### config.mk
export PLATFORM = asap7
export DESIGN_NAME = byte_stream_framer
export DESIGN_NICKNAME = d
export VERILOG_FILES = /design/src/rtl/framer_pkg.sv /design/src/rtl/framer_out_slot.sv /design/src/rtl/byte_stream_framer.sv
export SDC_FILE = /design/constraint.sdc
export NUM_CORES = 1
export LEC_CHECK = 0
export BUFFER_PORTS_ARGS = -buffer_cell BUFx2_ASAP7_75t_R
export CORE_ASPECT_RATIO = 1.2
export CORE_MARGIN = 1
export CORE_UTILIZATION = 60
export CORNER = BC
export DETAILED_ROUTE_END_ITERATION = 10
export PLACE_DENSITY_LB_ADDON = 0.05
export SYNTH_ARGS = -nofsm -noshare
export SYNTH_HDL_FRONTEND = slang
export SYNTH_SLANG_ARGS = --single-unit
### constraint.sdc
# times in ps, capacitances in fF
create_clock -name i_clk -period 280 [get_ports i_clk]
set_input_delay 56 -clock i_clk [delete_from_list [all_inputs] [get_ports i_clk]]
set_output_delay 56 -clock i_clk [all_outputs]
set_load 3 [all_outputs]
### src/rtl/framer_pkg.sv
// Shared types and default byte values for the byte stream framer.
// Used by byte_stream_framer and framer_out_slot.
package framer_pkg;

    typedef enum logic [2:0] {
        IDLE,
        HDR,
        PAYLOAD,
        PAD,
        CSUM
    } framer_state_t;

    localparam logic [7:0] DEF_SOF_BYTE = 8'hA5;
    localparam logic [7:0] DEF_PAD_BYTE = 8'h00;

    // Two's complement of the running sum, so payload + checksum == 0 mod 256.
    function automatic logic [7:0] csum_byte(input logic [7:0] sum);
        return ~sum + 8'd1;
    endfunction

endpackage

### src/rtl/framer_out_slot.sv
// Single-entry registered output stage of the framer: holds one byte with
// its sof/eof marks until the downstream accepts it.
module framer_out_slot (
    input  logic       i_clk,
    input  logic       i_rst_n,
    input  logic       i_load,
    input  logic [7:0] i_load_data,
    input  logic       i_load_sof,
    input  logic       i_load_eof,
    input  logic       i_ready,
    output logic       o_slot_free,
    output logic       o_valid,
    output logic [7:0] o_data,
    output logic       o_sof,
    output logic       o_eof
);

    assign o_slot_free = !o_valid || i_ready;

    always_ff @(posedge i_clk or negedge i_rst_n) begin
        if (!i_rst_n) begin
            o_valid <= 1'b0;
            o_data  <= 8'h00;
            o_sof   <= 1'b0;
            o_eof   <= 1'b0;
        end else if (i_load && o_slot_free) begin
            o_valid <= 1'b1;
            o_data  <= i_load_data;
            o_sof   <= i_load_sof;
            o_eof   <= i_load_eof;
        end else if (i_ready) begin
            // Byte taken with nothing behind it: data is left as-is.
            o_valid <= 1'b0;
            o_sof   <= 1'b0;
            o_eof   <= 1'b0;
        end
    end

endmodule

### src/rtl/byte_stream_framer.sv
// Packs bytes from a FWFT FIFO into header/payload/checksum frames, padding
// stalled frames after an idle timeout. BYTE_STREAM_FRAMER_STATS_EN adds counters.
//
// state   | meaning
// IDLE    | no frame in progress, waiting for the FIFO to go non-empty
// HDR     | loading the SOF header byte
// PAYLOAD | popping FIFO bytes into the frame, timeout armed after first byte
// PAD     | source stalled too long, filling remaining payload with PAD_BYTE
// CSUM    | loading the checksum byte that closes the frame
module byte_stream_framer
    import framer_pkg::*;
#(
    parameter int unsigned PAYLOAD_LEN = 4,
    parameter logic [7:0]  SOF_BYTE    = DEF_SOF_BYTE,
    parameter logic [7:0]  PAD_BYTE    = DEF_PAD_BYTE,
    parameter int          TIMEOUT     = 16,
    parameter int          TO_W        = 8
) (
    input  logic        i_clk,
    input  logic        i_rst_n,
    input  logic        i_rd_empty,
    input  logic [7:0]  i_rd_data,
    output logic        o_read,
    output logic        o_valid,
    output logic [7:0]  o_data,
    output logic        o_sof,
    output logic        o_eof,
    input  logic        i_ready,
    output logic        o_busy
`ifdef BYTE_STREAM_FRAMER_STATS_EN
   ,output logic [15:0] o_frame_cnt,
    output logic [15:0] o_pad_cnt
`endif
);

    localparam logic [7:0]      LEN_LAST = 8'(PAYLOAD_LEN - 1);
    localparam logic [TO_W-1:0] TO_LAST  = TO_W'(TIMEOUT - 1);

    framer_state_t   state_q, state_d;
    logic [7:0]      cnt_q, cnt_d;
    logic [7:0]      sum_q, sum_d;
    logic [TO_W-1:0] to_q, to_d;

    logic            slot_free;
    logic            load;
    logic [7:0]      load_data;
    logic            load_sof;
    logic            load_eof;
    logic            rd;

    framer_out_slot u_out_slot (
        .i_clk       (i_clk),
        .i_rst_n     (i_rst_n),
        .i_load      (load),
        .i_load_data (load_data),
        .i_load_sof  (load_sof),
        .i_load_eof  (load_eof),
        .i_ready     (i_ready),
        .o_slot_free (slot_free),
        .o_valid     (o_valid),
        .o_data      (o_data),
        .o_sof       (o_sof),
        .o_eof       (o_eof)
    );

    always_ff @(posedge i_clk or negedge i_rst_n) begin
        if (!i_rst_n) begin
            state_q <= IDLE;
            cnt_q   <= 8'h00;
            sum_q   <= 8'h00;
            to_q    <= '0;
        end else begin
            state_q <= state_d;
            cnt_q   <= cnt_d;
            sum_q   <= sum_d;
            to_q    <= to_d;
        end
    end

    always_comb begin
        state_d   = state_q;
        cnt_d     = cnt_q;
        sum_d     = sum_q;
        to_d      = to_q;
        load      = 1'b0;
        load_data = 8'h00;
        load_sof  = 1'b0;
        load_eof  = 1'b0;
        rd        = 1'b0;

        case (state_q)
            IDLE: begin
                if (!i_rd_empty) state_d = HDR;
            end
            HDR: begin
                if (slot_free) begin
                    load      = 1'b1;
                    load_data = SOF_BYTE;
                    load_sof  = 1'b1;
                    sum_d     = 8'h00;
                    cnt_d     = 8'h00;
                    to_d      = '0;
                    state_d   = PAYLOAD;
                end
            end
            PAYLOAD: begin
                if (!i_rd_empty) begin
                    // Data present but blocked by backpressure neither pops nor ages the timer.
                    if (slot_free) begin
                        rd        = 1'b1;
                        load      = 1'b1;
                        load_data = i_rd_data;
                        sum_d     = sum_q + i_rd_data;
                        cnt_d     = cnt_q + 8'd1;
                        to_d      = '0;
                        if (cnt_q == LEN_LAST) state_d = CSUM;
                    end
                end else if (TIMEOUT != 0 && cnt_q != 8'h00) begin
                    if (to_q == TO_LAST) begin
                        to_d    = '0;
                        state_d = PAD;
                    end else begin
                        to_d = to_q + 1'b1;
                    end
                end
            end
            PAD: begin
                if (slot_free) begin
                    load      = 1'b1;
                    load_data = PAD_BYTE;
                    sum_d     = sum_q + PAD_BYTE;
                    cnt_d     = cnt_q + 8'd1;
                    if (cnt_q == LEN_LAST) state_d = CSUM;
                end
            end
            CSUM: begin
                if (slot_free) begin
                    load      = 1'b1;
                    load_data = csum_byte(sum_q);
                    load_eof  = 1'b1;
                    state_d   = IDLE;
                end
            end
            default: state_d = IDLE;
        endcase
    end

    assign o_read = rd;
    assign o_busy = (state_q != IDLE);

`ifdef BYTE_STREAM_FRAMER_STATS_EN
    logic [15:0] frame_cnt_q;
    logic [15:0] pad_cnt_q;

    always_ff @(posedge i_clk or negedge i_rst_n) begin
        if (!i_rst_n) begin
            frame_cnt_q <= 16'h0000;
            pad_cnt_q   <= 16'h0000;
        end else begin
            if (o_valid && o_eof && i_ready) frame_cnt_q <= frame_cnt_q + 16'd1;
            if (state_q == PAD && slot_free) pad_cnt_q <= pad_cnt_q + 16'd1;
        end
    end

    assign o_frame_cnt = frame_cnt_q;
    assign o_pad_cnt   = pad_cnt_q;
`endif

endmodule

### asap7_excerpts/config.mk
# Some lines of asap7/config.mk
# A value set with ?= is a default, which the design's own settings replace.
export DONT_USE_CELLS          = *x1p*_ASAP7* *xp*_ASAP7*
export DONT_USE_CELLS          += SDF* ICG*
export IO_PLACER_H             ?= M4
export IO_PLACER_V             ?= M5
export PLACE_DENSITY ?= 0.60
export MIN_ROUTING_LAYER       ?= M2
export MIN_CLK_ROUTING_LAYER   ?= M4
export MAX_ROUTING_LAYER       ?= M7
### asap7_excerpts/tech.lef
# Some lines of asap7/lef/asap7_tech_1x_201209.lef
LAYER M1
  TYPE ROUTING ;
  DIRECTION VERTICAL ;
  PITCH 0.036 ;
  WIDTH 0.018 ;
END M1
LAYER M2
  TYPE ROUTING ;
  DIRECTION HORIZONTAL ;
  WIDTH 0.018 ;
  PITCH 0.045 0.036 ;
END M2
LAYER M3
  TYPE ROUTING ;
  DIRECTION VERTICAL ;
  PITCH 0.036 ;
  WIDTH 0.018 ;
END M3
LAYER M4
  TYPE ROUTING ;
  DIRECTION HORIZONTAL ;
  PITCH 0.048 ;
  WIDTH 0.024 ;
END M4
LAYER M5
  TYPE ROUTING ;
  DIRECTION VERTICAL ;
  PITCH 0.048 ;
  WIDTH 0.024 ;
END M5
LAYER M6
  TYPE ROUTING ;
  DIRECTION HORIZONTAL ;
  PITCH 0.064 ;
  WIDTH 0.032 ;
END M6
LAYER M7
  TYPE ROUTING ;
  DIRECTION VERTICAL ;
  PITCH 0.064 ;
  WIDTH 0.032 ;
  TYPE ROUTING ;
  DIRECTION VERTICAL ;
END M7
# Some lines of asap7/lef/asap7sc7p5t_28_R_1x_220121a.lef
SITE asap7sc7p5t
  CLASS CORE ;
  SIZE 0.054 BY 0.270 ;
END asap7sc7p5t
### asap7_excerpts/setRC.tcl
# Some lines of asap7/setRC.tcl
# kohm/um and fF/um, for estimates until the routed wires are extracted.
set_layer_rc -layer M2 -resistance 4.62311E-02 -capacitance 1.84542E-01
set_layer_rc -layer M3 -resistance 3.63251E-02 -capacitance 1.53955E-01
set_layer_rc -layer M4 -resistance 2.03083E-02 -capacitance 1.89434E-01
set_layer_rc -layer M5 -resistance 1.93005E-02 -capacitance 1.71593E-01
set_layer_rc -layer M6 -resistance 1.18619E-02 -capacitance 1.76146E-01
set_layer_rc -layer M7 -resistance 1.25311E-02 -capacitance 1.47030E-01
set_wire_rc -signal -resistance 3.23151E-02 -capacitance 1.73323E-01
set_wire_rc -clock -resistance 5.13971E-02 -capacitance 1.44549E-01
### asap7_excerpts/cells.lib
/* Excerpt of the cell library that the flow read, with its values unchanged. Cells: for some kinds
   of gate, the type with the most total area after synthesis (run 1). Some cells of the worst setup
   path after synthesis (run 1) are included. Some of that path's arcs have their delay table, with
   only the index points near the path's slews and loads. Units and nominal conditions, the same in
   each file, are given once. Other cells, attributes and tables are omitted. */
/* asap7/lib/NLDM/asap7sc7p5t_AO_RVT_FF_nldm_211120.lib.gz */
library (asap7sc7p5t_AO_RVT_FF_nldm_211120) {
  delay_model : table_lookup;
  capacitive_load_unit (1,ff);
  leakage_power_unit : "1pW";
  time_unit : "1ps";
  voltage_unit : "1V";
  input_threshold_pct_fall : 50;
  input_threshold_pct_rise : 50;
  nom_temperature : 0;
  nom_voltage : 0.77;
  output_threshold_pct_fall : 50;
  output_threshold_pct_rise : 50;
  slew_lower_threshold_pct_fall : 10;
  slew_lower_threshold_pct_rise : 10;
  slew_upper_threshold_pct_fall : 90;
  slew_upper_threshold_pct_rise : 90;
  operating_conditions (PVT_0P77V_0C) {
    process : 1;
    temperature : 0;
    voltage : 0.77;
  }
  cell (AO21x1_ASAP7_75t_R) {
    area : 0.08748;
    leakage_power () {
      value : 82.0151;
    }
    pin (Y) {
      direction : output;
      function : "(A1 * A2) + (B)";
      max_capacitance : 46.08;
    }
    pin (A1) {
      direction : input;
      capacitance : 0.620008;
    }
    pin (A2) {
      direction : input;
      capacitance : 0.634173;
    }
    pin (B) {
      direction : input;
      capacitance : 0.634463;
    }
  }
}
/* asap7/lib/NLDM/asap7sc7p5t_INVBUF_RVT_FF_nldm_220122.lib.gz */
library (asap7sc7p5t_INVBUF_RVT_FF_nldm_211120) {
  lu_table_template (delay_template_7x7_x1) {
    variable_1 : input_net_transition;
    variable_2 : total_output_net_capacitance;
  }
  cell (BUFx3_ASAP7_75t_R) {
    area : 0.08748;
    pin (Y) {
      direction : output;
      function : "A";
      max_capacitance : 92.16;
      timing () {
        related_pin : "A";
        timing_sense : positive_unate;
        timing_type : combinational;
        cell_fall (delay_template_7x7_x1) {
          index_1 ("5, 10");
          index_2 ("2.88, 5.76");
          values ( \
            "13.7857, 16.5021", \
            "15.4008, 18.1104" \
          );
        }
      }
    }
    pin (A) {
      direction : input;
      capacitance : 0.693513;
    }
  }
}
/* asap7/lib/NLDM/asap7sc7p5t_OA_RVT_FF_nldm_211120.lib.gz */
library (asap7sc7p5t_OA_RVT_FF_nldm_211120) {
  lu_table_template (delay_template_7x7_x1) {
    variable_1 : input_net_transition;
    variable_2 : total_output_net_capacitance;
  }
  cell (OAI21x1_ASAP7_75t_R) {
    area : 0.11664;
    pin (Y) {
      direction : output;
      function : "(!A1 * !A2) + (!B)";
      max_capacitance : 46.08;
      timing () {
        related_pin : "A2";
        timing_sense : negative_unate;
        timing_type : combinational;
        cell_rise (delay_template_7x7_x1) {
          index_1 ("10, 20, 40");
          index_2 ("0.72, 1.44, 2.88");
          values ( \
            "8.79694, 10.7015, 14.4116", \
            "10.6223, 12.7978, 16.8088", \
            "13.2696, 15.9262, 20.5735" \
          );
        }
      }
    }
    pin (A1) {
      direction : input;
      capacitance : 1.23921;
    }
    pin (A2) {
      direction : input;
      capacitance : 1.07892;
    }
    pin (B) {
      direction : input;
      capacitance : 1.37889;
    }
  }
}
/* asap7/lib/NLDM/asap7sc7p5t_SIMPLE_RVT_FF_nldm_211120.lib.gz */
library (asap7sc7p5t_SIMPLE_RVT_FF_nldm_250407) {
  lu_table_template (delay_template_7x7) {
    variable_1 : input_net_transition;
    variable_2 : total_output_net_capacitance;
  }
  cell (AND2x4_ASAP7_75t_R) {
    area : 0.1458;
    pin (Y) {
      direction : output;
      function : "(A * B)";
      max_capacitance : 184.32;
      timing () {
        related_pin : "B";
        timing_sense : positive_unate;
        timing_type : combinational;
        cell_rise (delay_template_7x7) {
          index_1 ("5, 10, 20");
          index_2 ("2.88, 5.76");
          values ( \
            "14.0492, 16.5452", \
            "15.5063, 17.9984", \
            "18.0845, 20.5913" \
          );
        }
      }
    }
    pin (A) {
      direction : input;
      capacitance : 1.12829;
    }
    pin (B) {
      direction : input;
      capacitance : 1.0873;
    }
  }
  cell (NAND3x1_ASAP7_75t_R) {
    area : 0.16038;
    pin (Y) {
      direction : output;
      function : "(!A) + (!B) + (!C)";
      max_capacitance : 46.08;
      timing () {
        related_pin : "C";
        timing_sense : negative_unate;
        timing_type : combinational;
        cell_fall (delay_template_7x7) {
          index_1 ("10, 20, 40");
          index_2 ("2.88, 5.76");
          values ( \
            "12.0275, 17.721", \
            "13.3538, 19.1891", \
            "15.084, 21.3858" \
          );
        }
      }
    }
    pin (A) {
      direction : input;
      capacitance : 1.42068;
    }
    pin (B) {
      direction : input;
      capacitance : 1.38196;
    }
    pin (C) {
      direction : input;
      capacitance : 1.33341;
    }
  }
  cell (OR3x1_ASAP7_75t_R) {
    area : 0.08748;
    pin (Y) {
      direction : output;
      function : "(A) + (B) + (C)";
      max_capacitance : 46.08;
      timing () {
        related_pin : "C";
        timing_sense : positive_unate;
        timing_type : combinational;
        cell_fall (delay_template_7x7) {
          index_1 ("10, 20, 40");
          index_2 ("1.44, 2.88, 5.76");
          values ( \
            "23.1986, 27.4568, 34.8433", \
            "24.8895, 29.1497, 36.5426", \
            "27.5249, 31.9081, 39.4055" \
          );
        }
      }
    }
    pin (A) {
      direction : input;
      capacitance : 0.653695;
    }
    pin (B) {
      direction : input;
      capacitance : 0.613187;
    }
    pin (C) {
      direction : input;
      capacitance : 0.646268;
    }
  }
  cell (XNOR2x2_ASAP7_75t_R) {
    area : 0.16038;
    cell_leakage_power : 154.365;
    leakage_power () {
      value : 154.365;
    }
    pin (Y) {
      direction : output;
      function : "(A * B) + (!A * !B)";
      max_capacitance : 92.16;
    }
    pin (A) {
      direction : input;
      capacitance : 1.08224;
    }
    pin (B) {
      direction : input;
      capacitance : 1.01434;
    }
  }
  cell (XOR2x2_ASAP7_75t_R) {
    area : 0.16038;
    pin (Y) {
      direction : output;
      function : "(A * !B) + (!A * B)";
      max_capacitance : 92.16;
      timing () {
        related_pin : "B";
        timing_sense : non_unate;
        timing_type : combinational;
        cell_rise (delay_template_7x7) {
          index_1 ("5, 10, 20, 40");
          index_2 ("1.44, 2.88");
          values ( \
            "23.7563, 26.3745", \
            "25.3921, 28.0178", \
            "28.3523, 30.9757", \
            "32.7811, 35.3928" \
          );
        }
      }
    }
    pin (A) {
      direction : input;
      capacitance : 0.995826;
    }
    pin (B) {
      direction : input;
      capacitance : 1.08174;
    }
  }
}
/* asap7/lib/NLDM/asap7sc7p5t_SEQ_RVT_FF_nldm_220123.lib */
library (asap7sc7p5t_SEQ_RVT_FF_nldm_220123) {
  cell (DFFASRHQNx1_ASAP7_75t_R) {
    area : 0.37908;
    leakage_power () {
      value : 190.671;
    }
    pin (QN) {
      direction : output;
      function : "IQN";
      max_capacitance : 46.08;
    }
    pin (CLK) {
      direction : input;
      capacitance : 0.503152;
    }
    pin (D) {
      direction : input;
      capacitance : 0.623429;
    }
    pin (RESETN) {
      direction : input;
      capacitance : 0.802909;
    }
    pin (SETN) {
      direction : input;
      capacitance : 1.16446;
    }
    ff (IQN,IQNN) {
      clear : "!SETN";
      clocked_on : "CLK";
      next_state : "!D";
      preset : "!RESETN";
    }
  }
}
; ---- Use of the excerpt's cells after synthesis (run 1)
[synth_cells_by_type]
columns = cell, n, total_area_um2
row1 = DFFASRHQNx1, 38, 14.405
row2 = XNOR2x2, 14, 2.245
row3 = AO21x1, 20, 1.750
row4 = OAI21x1, 14, 1.633
row5 = XOR2x2, 7, 1.123
row6 = OR3x1, 11, 0.962
row7 = BUFx3, 2, 0.175
row8 = NAND3x1, 1, 0.160
row9 = AND2x4, 1, 0.146
row10 = types not in the excerpt (26), 155, 13.909
row11 = total, 263, 36.508

; ---- Cell delays on the worst setup path before layout (run 1)
; OpenSTA, ideal clock, no wires.
[synth_launch]
kind = input to register
input_arrival_ps = 56.0
[synth_path_arcs]
columns = cell, arc, edge_in_out, input_transition_ps, output_load_fF, cell_delay_ps
row1 = BUFx3, A->Y, fall->fall, 0.0, 5.24, 14.4
row2 = OAI21x1, A2->Y, fall->rise, 11.9, 2.61, 14.2
row3 = NAND3x1, C->Y, rise->fall, 21.3, 3.03, 13.8
row4 = OR4x1, D->Y, fall->fall, 22.0, 3.40, 37.1
row5 = OR3x1, C->Y, fall->fall, 23.5, 2.90, 29.7
row6 = OR3x1, C->Y, fall->fall, 19.4, 1.68, 25.5
row7 = XOR2x2, B->Y, fall->rise, 13.5, 1.09, 25.8
row8 = AND2x4, B->Y, rise->rise, 8.0, 0.62, 13.0
[synth_path_end]
arrival_ps = 229.3
required_ps = 265.4
setup_slack_ps = 36.1

==> results of run 1 <==
power groups by stage:
stage	Combinational, mW	Clock, mW	Sequential [mW]
floorplan	0.701	0	0.371
global placement	0.787	0	0.385
detailed placement	0.792	0	0.386
CTS	0.795	0.141	0.380
global route	0.828	0.146	0.385
finish	0.794	0.140	0.380
worst max-delay path: cells and delay by family, from the launching register on:
kind                   cells  cell delay [ps]
flip-flops                 1               50
AND/OR/NAND/NOR            2               57
buffers and inverters      3               57
worst paths after layout:
check,startpoint,to,cells past startpoint
max,state_q[0],o_read,5
min,i_rst_n,to_q[7],1
max reg2reg,sum_q[0],sum_q[6],10
min reg2reg,to_q[4],to_q[4],1
max in group asynchronous,i_rst_n,u_out_slot.o_data[1],1
min in group i_clk,i_rd_data[0],u_out_slot.o_data[0],2
through the flow:
stage	setup slack [ps]	std cells	area, um^2	util [%]	hold WS [ps]
CTS	17.9	391	42.3	71.5	35.1
detailed placement	22.6	383	41.5	70.0	43.7
floorplan	36.1	300	38.1	-	39.1
global route	10.3	391	42.3	71.5	33.0
global placement	25.6	383	41.5	70.0	43.6
finish	19.4	391	42.3	71.5	35.7
registers in the layout (all words and copies together), names as in the netlist:
| signal | flops |
|---|---|
| cnt_q | 8 |
| sum_q | 8 |
| to_q | 8 |
| u_out_slot.o_data | 8 |
| state_q | 3 |
| u_out_slot.o_eof | 1 |
| u_out_slot.o_sof | 1 |
| u_out_slot.o_valid | 1 |
final cells by class:
cell class / count / share of cell area (%)
Timing Repair Buffer: 30 / 5.37
Tie cell: 38 / 3.93
Clock buffer: 8 / 2.10
Sequential cell: 38 / 34.0
Multi-Input combinational cell: 175 / 46.2
Inverter: 40 / 4.13
Tap cell: 62 / 4.27
synthesized netlist by cell type:
| cell type | count | area [um^2] |
|---|---|---|
| AND2x2 | 13 | 1.14 |
| AND2x4 | 1 | 0.146 |
| AND3x1 | 19 | 1.66 |
| AND4x1 | 4 | 0.408 |
| AND5x1 | 2 | 0.233 |
| AO211x2 | 1 | 0.233 |
| AO21x1 | 20 | 1.75 |
| AO221x1 | 9 | 1.31 |
| AO222x2 | 2 | 0.350 |
| AO22x1 | 3 | 0.394 |
| AO32x1 | 3 | 0.350 |
| AOI21x1 | 5 | 0.583 |
| BUFx2 | 6 | 0.437 |
| BUFx3 | 2 | 0.175 |
| BUFx6f | 1 | 0.146 |
| DFFASRHQNx1 | 38 | 14.4 |
| FAx1 | 1 | 0.204 |
| INVx1 | 40 | 1.75 |
| MAJx2 | 4 | 0.525 |
| NAND2x1 | 9 | 0.787 |
| NAND3x1 | 1 | 0.160 |
| NOR2x1 | 4 | 0.350 |
| OA211x2 | 1 | 0.117 |
| OA21x2 | 9 | 0.919 |
| OA22x2 | 1 | 0.146 |
| OAI21x1 | 14 | 1.63 |
| OAI22x1 | 4 | 0.583 |
| OR2x2 | 7 | 0.612 |
| OR3x1 | 11 | 0.962 |
| OR3x2 | 1 | 0.102 |
| OR4x1 | 4 | 0.408 |
| OR5x1 | 1 | 0.117 |
| TIEHIx1 | 1 | 0.0437 |
| XNOR2x2 | 14 | 2.25 |
| XOR2x2 | 7 | 1.12 |
placed cells by master, fill, tap and decap left out, types with 3 or more instances in the layout:
cell	n
DFFASRHQNx1	38
AO32x1	3
XNOR2x2	14
AND3x1	19
NOR2x1	4
INVx1	40
BUFx8	3
OA21x2	9
XOR2x2	7
OAI22x1	4
OR2x2	7
MAJx2	4
AND4x1	4
AO221x1	9
TIEHIx1	38
NAND2x1	9
BUFx3	6
OAI21x1	14
BUFx2	29
AO21x1	20
AOI21x1	5
AND2x2	13
OR3x1	11
OR4x1	4
AO22x1	3
metal layers:
| metal | up-vias | wire [um] |
|---|---|---|
| M7 | - | 0 |
| M6 | 0 | 0 |
| M5 | 0 | 22 |
| M4 | 30 | 57 |
| M3 | 146 | 347 |
| M2 | 1386 | 224 |
| M1 | 1001 | - |
logic make-up (layout without fill, tap and decap cells):
logic type	count (synthesis)	after routing
XOR/XNOR	21	21
flip-flops	38	38
buffers and inverters	49	78
other	1	38
AND/OR/NAND/NOR	77	77
adder cells (fa/ha/maj)	5	5
AO/OA/AOI/OAI	72	72
==> summary.md, run 1 <==
| Metric | Value |
|---|---|
| Drt first pass iters | 4 |
| All-Layer GR Usage | between 8 and 9% |
| Final period util | ~93% |
| Worst Path Required | 224 ps |
| Clk pwr share | 10.6% |
| Register share of total power | 28.9% |
| Vias in the first global route | 2463 |
| Core Area | ~60 um^2 |
| Routed vias/inst | 6.55 |
| Fraction of the mapped netlist area in simple logic gates | approximately a fifth |
| Initial Utilization | between 60% and 70% |
| Hold Vio Cnt, Final | 0 |
| Switch share | roughly two fifths |
| Minimum clock period | approximately 260 ps |
| Via count | 2563 |
| Total Wirelength | 651 um |
| Total chip power | ~1.3 mW |
| Clock skew | around 3.8 ps |
| Root buf cell | BUFx2 |
| CP max-delay cell | DFFASRHQNx1 |
| CP max FO | 8 |
| Yosys warns | 1 |
| Port buffer count | 24 |
| NetSw | 0.537 mW |
| Largest family of logic cells by synthesized area | compound AO/OA/AOI/OAI gates |
| Post-Synthesis Cells | 263 |
| Crit-path max cell delay | 50 ps |
| Number of diodes | 0 |
| Resized cells post-CTS | 0 |
| Max H-tree Level | 2 |
| Setup TNS | 0 ps |
| Status | finished clean |
| Overflow after GRT | 0 |
| Worst slew pin tran | 120 ps |
| RSZ-0062 raised after global routing | false |
| Die Span Y | 10.5 um |
| Hold WC Path Type | in -> async |
| CP Capture Type | output pin |
| Max-Cap Viols | 0 |
| Drt initial violations | 86 |
| Worst reg2reg setup slack | around 34 ps |
| Setup repair bufs after CTS | 0 |
| Fillers | 341 |
| Clock transition at path regs | 25 ps |
| Slew Limit Fails | 0 |
| Leakage | about 21 nW |
| Largest net degree at the start of global routing | 39 |
| Clock latency on the worst-skew pair | 39 ps |
| Area Growth Syn to Fin | 16.0% |
| Adder-cell share of the synthesized area | 2.00% |
| Combinational share of power | 60.4% |
| CTS tree | built |
| Post-synthesis cell area | 36.5 um^2 |
| Crit path DAT | 205 ps |
| Internal power | approximately 0.78 mW |
| Multi-input logic area | 19.6 um^2 |
| CTS Buffer Depth | 2 |
| Post-CTS Hold Fix Bufs | 0 |
| Drt wl/cell | 1.66 um |
| Io pins | 25 |
| Mapped Avg Cell Area | approximately 0.14 um^2 |
| Post-detail-place hpwl | 488 um |
| Rel. slew slack | a little over three fifths |
| Routability cong. | 0.530 |
| M3 usage | between 10% and 20% |
| Full die area | 96.2 um^2 |
| Layer with the highest usage | M3 |
| Fmax | between 3000 and 4000 MHz |
| XOR/XNOR share of the synthesized area | 9.23% |
| CP Class | reg -> out |
| M2 Use GR | 18.1% |
| Compound-gate portion of the synthesized area | 22.9% |
| CP Launch Type | flop |
| #FFs+latches synth | 38 |
| Die W | 9.12 um |
| Post-DRT Antenna Nets | 0 |
| Seq. cell area | 14.4 um^2 |
| VDD IR max | 5390 uV |
| Crit-path cells | BUFx3, INVx1, AND3x1, NOR2x1, BUFx2 |
| Seq/Total Area, Yosys | 39.5% |
| # rows | 31 |
| Pwr dens | 31000 nW/um^2 |
| Synth cell types | 35 |
| Share of layout cells above drive strength 1 | between 30 and 40% |
| # setup viols final | 0 |
| M4 Usage GRT | 1.95% |
| CTS Buf Count | 5 |
| First-pass GRT wire length | 1100 um |
| Fin nets | approximately 340 |
| DRC viols | 0 |
| # clock sinks | 38 |
No activity file was read; power rests on OpenSTA's default activity.
==> inputs of run 2 (changes only) <==
--- a/config.mk
+++ b/config.mk
@@ -8,7 +8,7 @@
 export BUFFER_PORTS_ARGS = -buffer_cell BUFx2_ASAP7_75t_R
 export CORE_ASPECT_RATIO = 1.2
 export CORE_MARGIN = 1
-export CORE_UTILIZATION = 60
+export CORE_UTILIZATION = 54
 export CORNER = BC
 export DETAILED_ROUTE_END_ITERATION = 10
 export PLACE_DENSITY_LB_ADDON = 0.05
==> constraint.sdc (replaced) <==
# times in ps, capacitances in fF
create_clock -name i_clk -period 210 [get_ports i_clk]
set_input_delay 42 -clock i_clk [delete_from_list [all_inputs] [get_ports i_clk]]
set_output_delay 42 -clock i_clk [all_outputs]
set_load 3 [all_outputs]
==> summary.md, run 2 (synthesized netlist as in run 1, its figures left out) <==
| Metric | Value |
|---|---|
| Final period util | 104% |
| Root buf cell | BUFx2 |
| Drt wl/cell | 1.59 um |
| Seq. cell area | ~14 um^2 |
| Worst slew pin tran | 121 ps |
| Total Wirelength | 725 um |
| Rel. slew slack | between 60% and 70% |
| Crit path DAT | between 200 and 250 ps |
| Clock skew | 3.52 ps |
| Commonest non-fill, non-tap cell in the layout | BUFx3 |
| Routability cong. | ~0.56 |
| Clock latency on the worst-skew pair | roughly 40 ps |
| Die W | ~9.5 um |
| Core Area | 66.4 um^2 |
| Post-detail-place hpwl | between 500 and 600 um |
| Dpl cells | around 430 |
| Minimum clock period | 219 ps |
| CP max FO | 8 |
| Pwr dens | 42000 nW/um^2 |
| CP Launch Point | state_q[0] |
| M4 WL post-DR | 54 um |
| Status | complete, but fails checks |
| Routed vias/inst | 6.30 |
| # clock sinks | 38 |
| Drt first pass iters | 4 |
| Clock transition at path regs | 28 ps |
| Utilization after layout | 73.3% |
| # rows | 33 |
| Post-CTS Hold Fix Bufs | 0 |
| Largest net degree at the start of global routing | 39 |
| Worst setup margin | -8.72 ps |
| M3 routed WL | 388 um |
| Max H-tree Level | 2 |
| Post-route insts no fill | 456 |
| Via count | 2875 |
| First-pass GRT wire length | 1220 um |
| Die Span Y | 11.0 um |
| Leakage | 28.0 nW |
| DRC viols | 0 |
| Fillers | 366 |
| Fin nets | 402 |
| Area Growth Syn to Fin | 33.3% |
| All-Layer GR Usage | about 9% |
| CTS Buffer Depth | 2 |
| Slew Limit Fails | 0 |
| Overflow after GRT | 0 |
| Multi-input logic area | 20.0 um^2 |
| Hold WC Path Type | in -> async |
| M2 WL | 265 um |
| Port buffer count | 24 |
| Drt initial violations | a little under 60 |
| # setup viols final | 11 |
| Full die area | 105 um^2 |
| Failing checks | negative setup slack |
| Vias in the first global route | 2754 |
| Worst Path Required | 237 ps |
| CTS tree | built |
| Max-Cap Viols | 0 |
| Hold Vio Cnt, Final | 0 |
| Fmax | 4570 MHz |
| RSZ-0062 raised after global routing | true |
| CP Capture Type | flop |
| Crit Reg-Reg Startpoint | state_q[0] |
| Share of layout cells above drive strength 1 | 43.6% |
| Post-DRT Antenna Nets | 0 |
| Io pins | 25 |
| Number of diodes | 0 |
| Initial Utilization | 55.0% |
| VDD IR max | 8200 uV |
| CP Launch Type | flop |
| CP Class | reg -> reg |
| Commonest cells after routing, fill and taps aside | 60 x BUFx3, 38 x DFFASRHQNx1, 38 x TIEHIx1 |
| Highest metal used | M5 |
| CTS Buf Count | 5 |
## run 2: final timing paths
check	slack (ps)	cells past startpoint	to
max	-9	8	to_q[7]
min	21	1	to_q[7]
max reg2reg	-9	8	to_q[7]
min reg2reg	44	1	to_q[7]
max in group asynchronous	163	1	u_out_slot.o_data[2]
min in group i_clk	25	2	u_out_slot.o_data[1]
## run 2: worst max-delay path, stage by stage, from the launching register on
cell         delay (ps)
DFFASRHQNx1          50
BUFx3                19
BUFx6f               15
AND4x1               12
AND4x1               15
OR3x2                34
OR5x1                33
AO21x1               19
OAI21x1               6
## run 2: power by group
group / switching [mW] / internal [mW] / leakage [nW] / total (mW)
logic: 0.625 / 0.791 / 23.3 / 1.42
clock network: 0.0962 / 0.0590 / 0.468 / 0.155
registers: 0.0771 / 0.397 / 4.18 / 0.474
total: 0.798 / 1.25 / 28.0 / 2.05
## run 2: layout make-up
cell class              count  area share [%]
repair buffers             91            16.8
clock buffers               6            1.11
flip-flops and latches     38            29.6
inverters                  40            3.71
multi-input cells         175            41.2
well taps                  66            3.95
tie cells                  38            3.41
clock inverters             2           0.299
## run 2: what timing repair did
item | in CTS | in global routing
gates cloned | 0 | 0
resized for setup | 12 | 4
setup endpoints to repair | 14 | 20
setup buffers | 14 | 8
pin swaps | 18 | 12
## run 2: layer usage
metal	track usage [%]	up-vias
M3	19.4	157
M4	2.19	17
M5	2.28	0
M6	0	0
M2	19.6	1578
M7	0	-
M1	-	1123
## run 2: per-stage QoR
step | power (mW) | setup TNS (ps) | setup slack (ps) | hold slack [ps] | area, um^2
CTS | 2.00 | -33.5 | -5.87 | 22.9 | 47.9
global route | 2.11 | -116 | -13.1 | 22.8 | 48.7
floorplan | 1.43 | -40.7 | -16.5 | 25.1 | 38.2
global placement | 1.73 | -37.2 | -11.6 | 43.5 | 45.3
finish | 2.05 | -48.3 | -8.72 | 20.9 | 48.7
detailed placement | 1.74 | -41.4 | -12.9 | 44.1 | 45.3
==> inputs of run 3 (changes only) <==
--- a/config.mk
+++ b/config.mk
@@ -6,10 +6,11 @@
 export NUM_CORES = 1
 export LEC_CHECK = 0
 export BUFFER_PORTS_ARGS = -buffer_cell BUFx2_ASAP7_75t_R
-export CORE_ASPECT_RATIO = 1.2
+export CORE_ASPECT_RATIO = 1.25
 export CORE_MARGIN = 1
-export CORE_UTILIZATION = 54
+export CORE_UTILIZATION = 55
 export CORNER = BC
+export CTS_BUF_LIST = BUFx8_ASAP7_75t_R
 export DETAILED_ROUTE_END_ITERATION = 10
 export PLACE_DENSITY_LB_ADDON = 0.05
 export SYNTH_ARGS = -nofsm -noshare
==> summary.md, run 3 (synthesized netlist as in run 1, its figures left out) <==
| Metric | Value |
|---|---|
| Max-Cap Viols | 0 |
| VDD IR max | 9220 uV |
| Overflow after GRT | 0 |
| Io pins | 25 |
| Minimum clock period | about 220 ps |
| Clock latency on the worst-skew pair | between 30 and 40 ps |
| Rel. slew slack | 62.1% |
| Post-detail-place hpwl | about 520 um |
| Initial Utilization | a little under three fifths |
| M4 WL post-DR | 57 um |
| Fin nets | roughly 390 |
| Failing checks | negative setup slack |
| Share of layout cells above drive strength 1 | 41.2% |
| Largest net degree at the start of global routing | 39 |
| Root buf cell | BUFx8 |
| Routed vias/inst | 6.32 |
| Full die area | approximately 100 um^2 |
| Number of diodes | 0 |
| Drt wl/cell | 1.60 um |
| Routability cong. | between 0.5 and 0.6 |
| Final period util | 104% |
| Clock skew | 1.97 ps |
| CTS Buf Count | 5 |
| Clock transition at path regs | approximately 12 ps |
| CP Launch Point | state_q[1] |
| Hold WC Path Type | in -> async |
| All-Layer GR Usage | 8.85% |
| CP Class | reg -> reg |
| Die Span Y | approximately 11 um |
| # setup viols final | 7 |
| CP max-delay cell | DFFASRHQNx1 |
| Seq. cell area | 14.4 um^2 |
| Fmax | 4590 MHz |
| Hold Vio Cnt, Final | 0 |
| RR Endpoint | cnt_q[7] |
| Via count | 2814 |
| CTS Buffer Depth | 2 |
| Slew Limit Fails | 0 |
| Core Area | 64.5 um^2 |
| Fillers | 348 |
| Drt first pass iters | 4 |
| Crit-path leading delay family | simple AND/OR/NAND/NOR gates |
| Port buffer count | 24 |
| First-pass GRT wire length | 1180 um |
| Worst slew pin tran | 121 ps |
| # rows | 33 |
| R2R depth | 8 |
| Leakage | 27.4 nW |
| Worst Path Buf+Inv | 1 |
| CP Launch Type | flop |
| DRC viols | 0 |
| Max H-tree Level | 2 |
| M3 routed WL | 373 um |
| Worst setup margin | -7.97 ps |
| Worst path depth | 8 |
| Utilization after layout | 74.3% |
| M2 WL | 262 um |
| Commonest non-fill, non-tap cell in the layout | BUFx3 |
| CTS tree | built |
| Multi-input logic area | 19.9 um^2 |
| Area Growth Syn to Fin | 31.2% |
| Worst reg2reg setup slack | -8 ps |
| Vias in the first global route | 2653 |
| Total chip power | 2.04 mW |
| Crit-path max cell delay | 43 ps |
| CP max FO | 5 |
| Pwr dens | ~43000 nW/um^2 |
| # clock sinks | 38 |
| Total Wirelength | 712 um |
| Status | complete, but fails checks |
| Crit-path cells | BUFx3, OAI21x1, NAND3x1, OR4x1, OR3x1, OR3x1, XOR2x2, AND2x4 |
| Post-DRT Antenna Nets | 0 |
| Crit path top cell by count | OR3x1 |
| Die W | slightly above 9 um |
| Worst Path Required | 234 ps |
| CP Capture Type | flop |
| Commonest cells after routing, fill and taps aside | 49 x BUFx3, 38 x INVx1, 38 x DFFASRHQNx1, 38 x TIEHIx1, 22 x BUFx2 |
| Crit path DAT | 242 ps |
| RSZ-0062 raised after global routing | true |
| Drt initial violations | 61 |
| Crit Reg-Reg Startpoint | state_q[1] |
| CP endpoint | cnt_q[7] |
## run 3: final cells by class
| type | count | area share [%] |
|---|---|---|
| Sequential cell | 38 | 30.1 |
| Tap cell | 66 | 4.02 |
| Clock buffer | 5 | 1.83 |
| Multi-Input combinational cell | 175 | 41.5 |
| Clock inverter | 3 | 0.426 |
| Inverter | 40 | 3.74 |
| Tie cell | 38 | 3.47 |
| Timing Repair Buffer | 80 | 15.0 |
## run 3: repair_timing
item | in CTS | in global routing
resized for setup | 10 | 4
pin swaps | 19 | 11
setup endpoints to repair | 7 | 20
setup buffers | 9 | 7
hold buffers | 0 | 0
## run 3: routing by layer
| layer | part of all wire, % | track usage (%) |
|---|---|---|
| M7 | 0 | 0 |
| M4 | 8.0 | 2.18 |
| M3 | 52 | 19.0 |
| M2 | 37 | 18.9 |
| M5 | 2.5 | 2.76 |
| M6 | 0 | 0 |
## run 3: power by group
group / leakage (nW) / internal [mW] / switching, mW / total (mW)
clock: 0.892 / 0.114 / 0.100 / 0.215
combinational: 22.3 / 0.737 / 0.607 / 1.34
sequential: 4.18 / 0.400 / 0.0792 / 0.479
total: 27.4 / 1.25 / 0.787 / 2.04
## run 3: metrics by stage
stage / area (um^2) / hold WS, ps / cells / setup WS (ps) / setup TNS (ps)
2_1_floorplan: 38.2 / 25.1 / 300 / -16.5 / -40.7
3_3_place_gp: 44.9 / 43.4 / 421 / -17.3 / -36.0
3_5_place_dp: 44.9 / 43.4 / 421 / -19.2 / -43.9
4_1_cts: 47.1 / 28.3 / 438 / -5.55 / -21.2
5_1_grt: 47.9 / 27.7 / 445 / -11.7 / -94.6
6_report: 47.9 / 27.5 / 445 / -7.97 / -28.4
## run 3: how the worst min path moves through the flow
| stage | from | endpoint | depth (start not counted) |
|---|---|---|---|
| detailed placement | to_q[7] | to_q[7] | 1 |
| global route | i_rd_data[0] | u_out_slot.o_data[0] | 2 |
| global placement | to_q[7] | to_q[7] | 1 |
| CTS | i_rd_data[0] | u_out_slot.o_data[0] | 2 |
| floorplan | i_rst_n | cnt_q[0] | 0 |
| finish | i_rst_n | u_out_slot.o_data[2] | 1 |
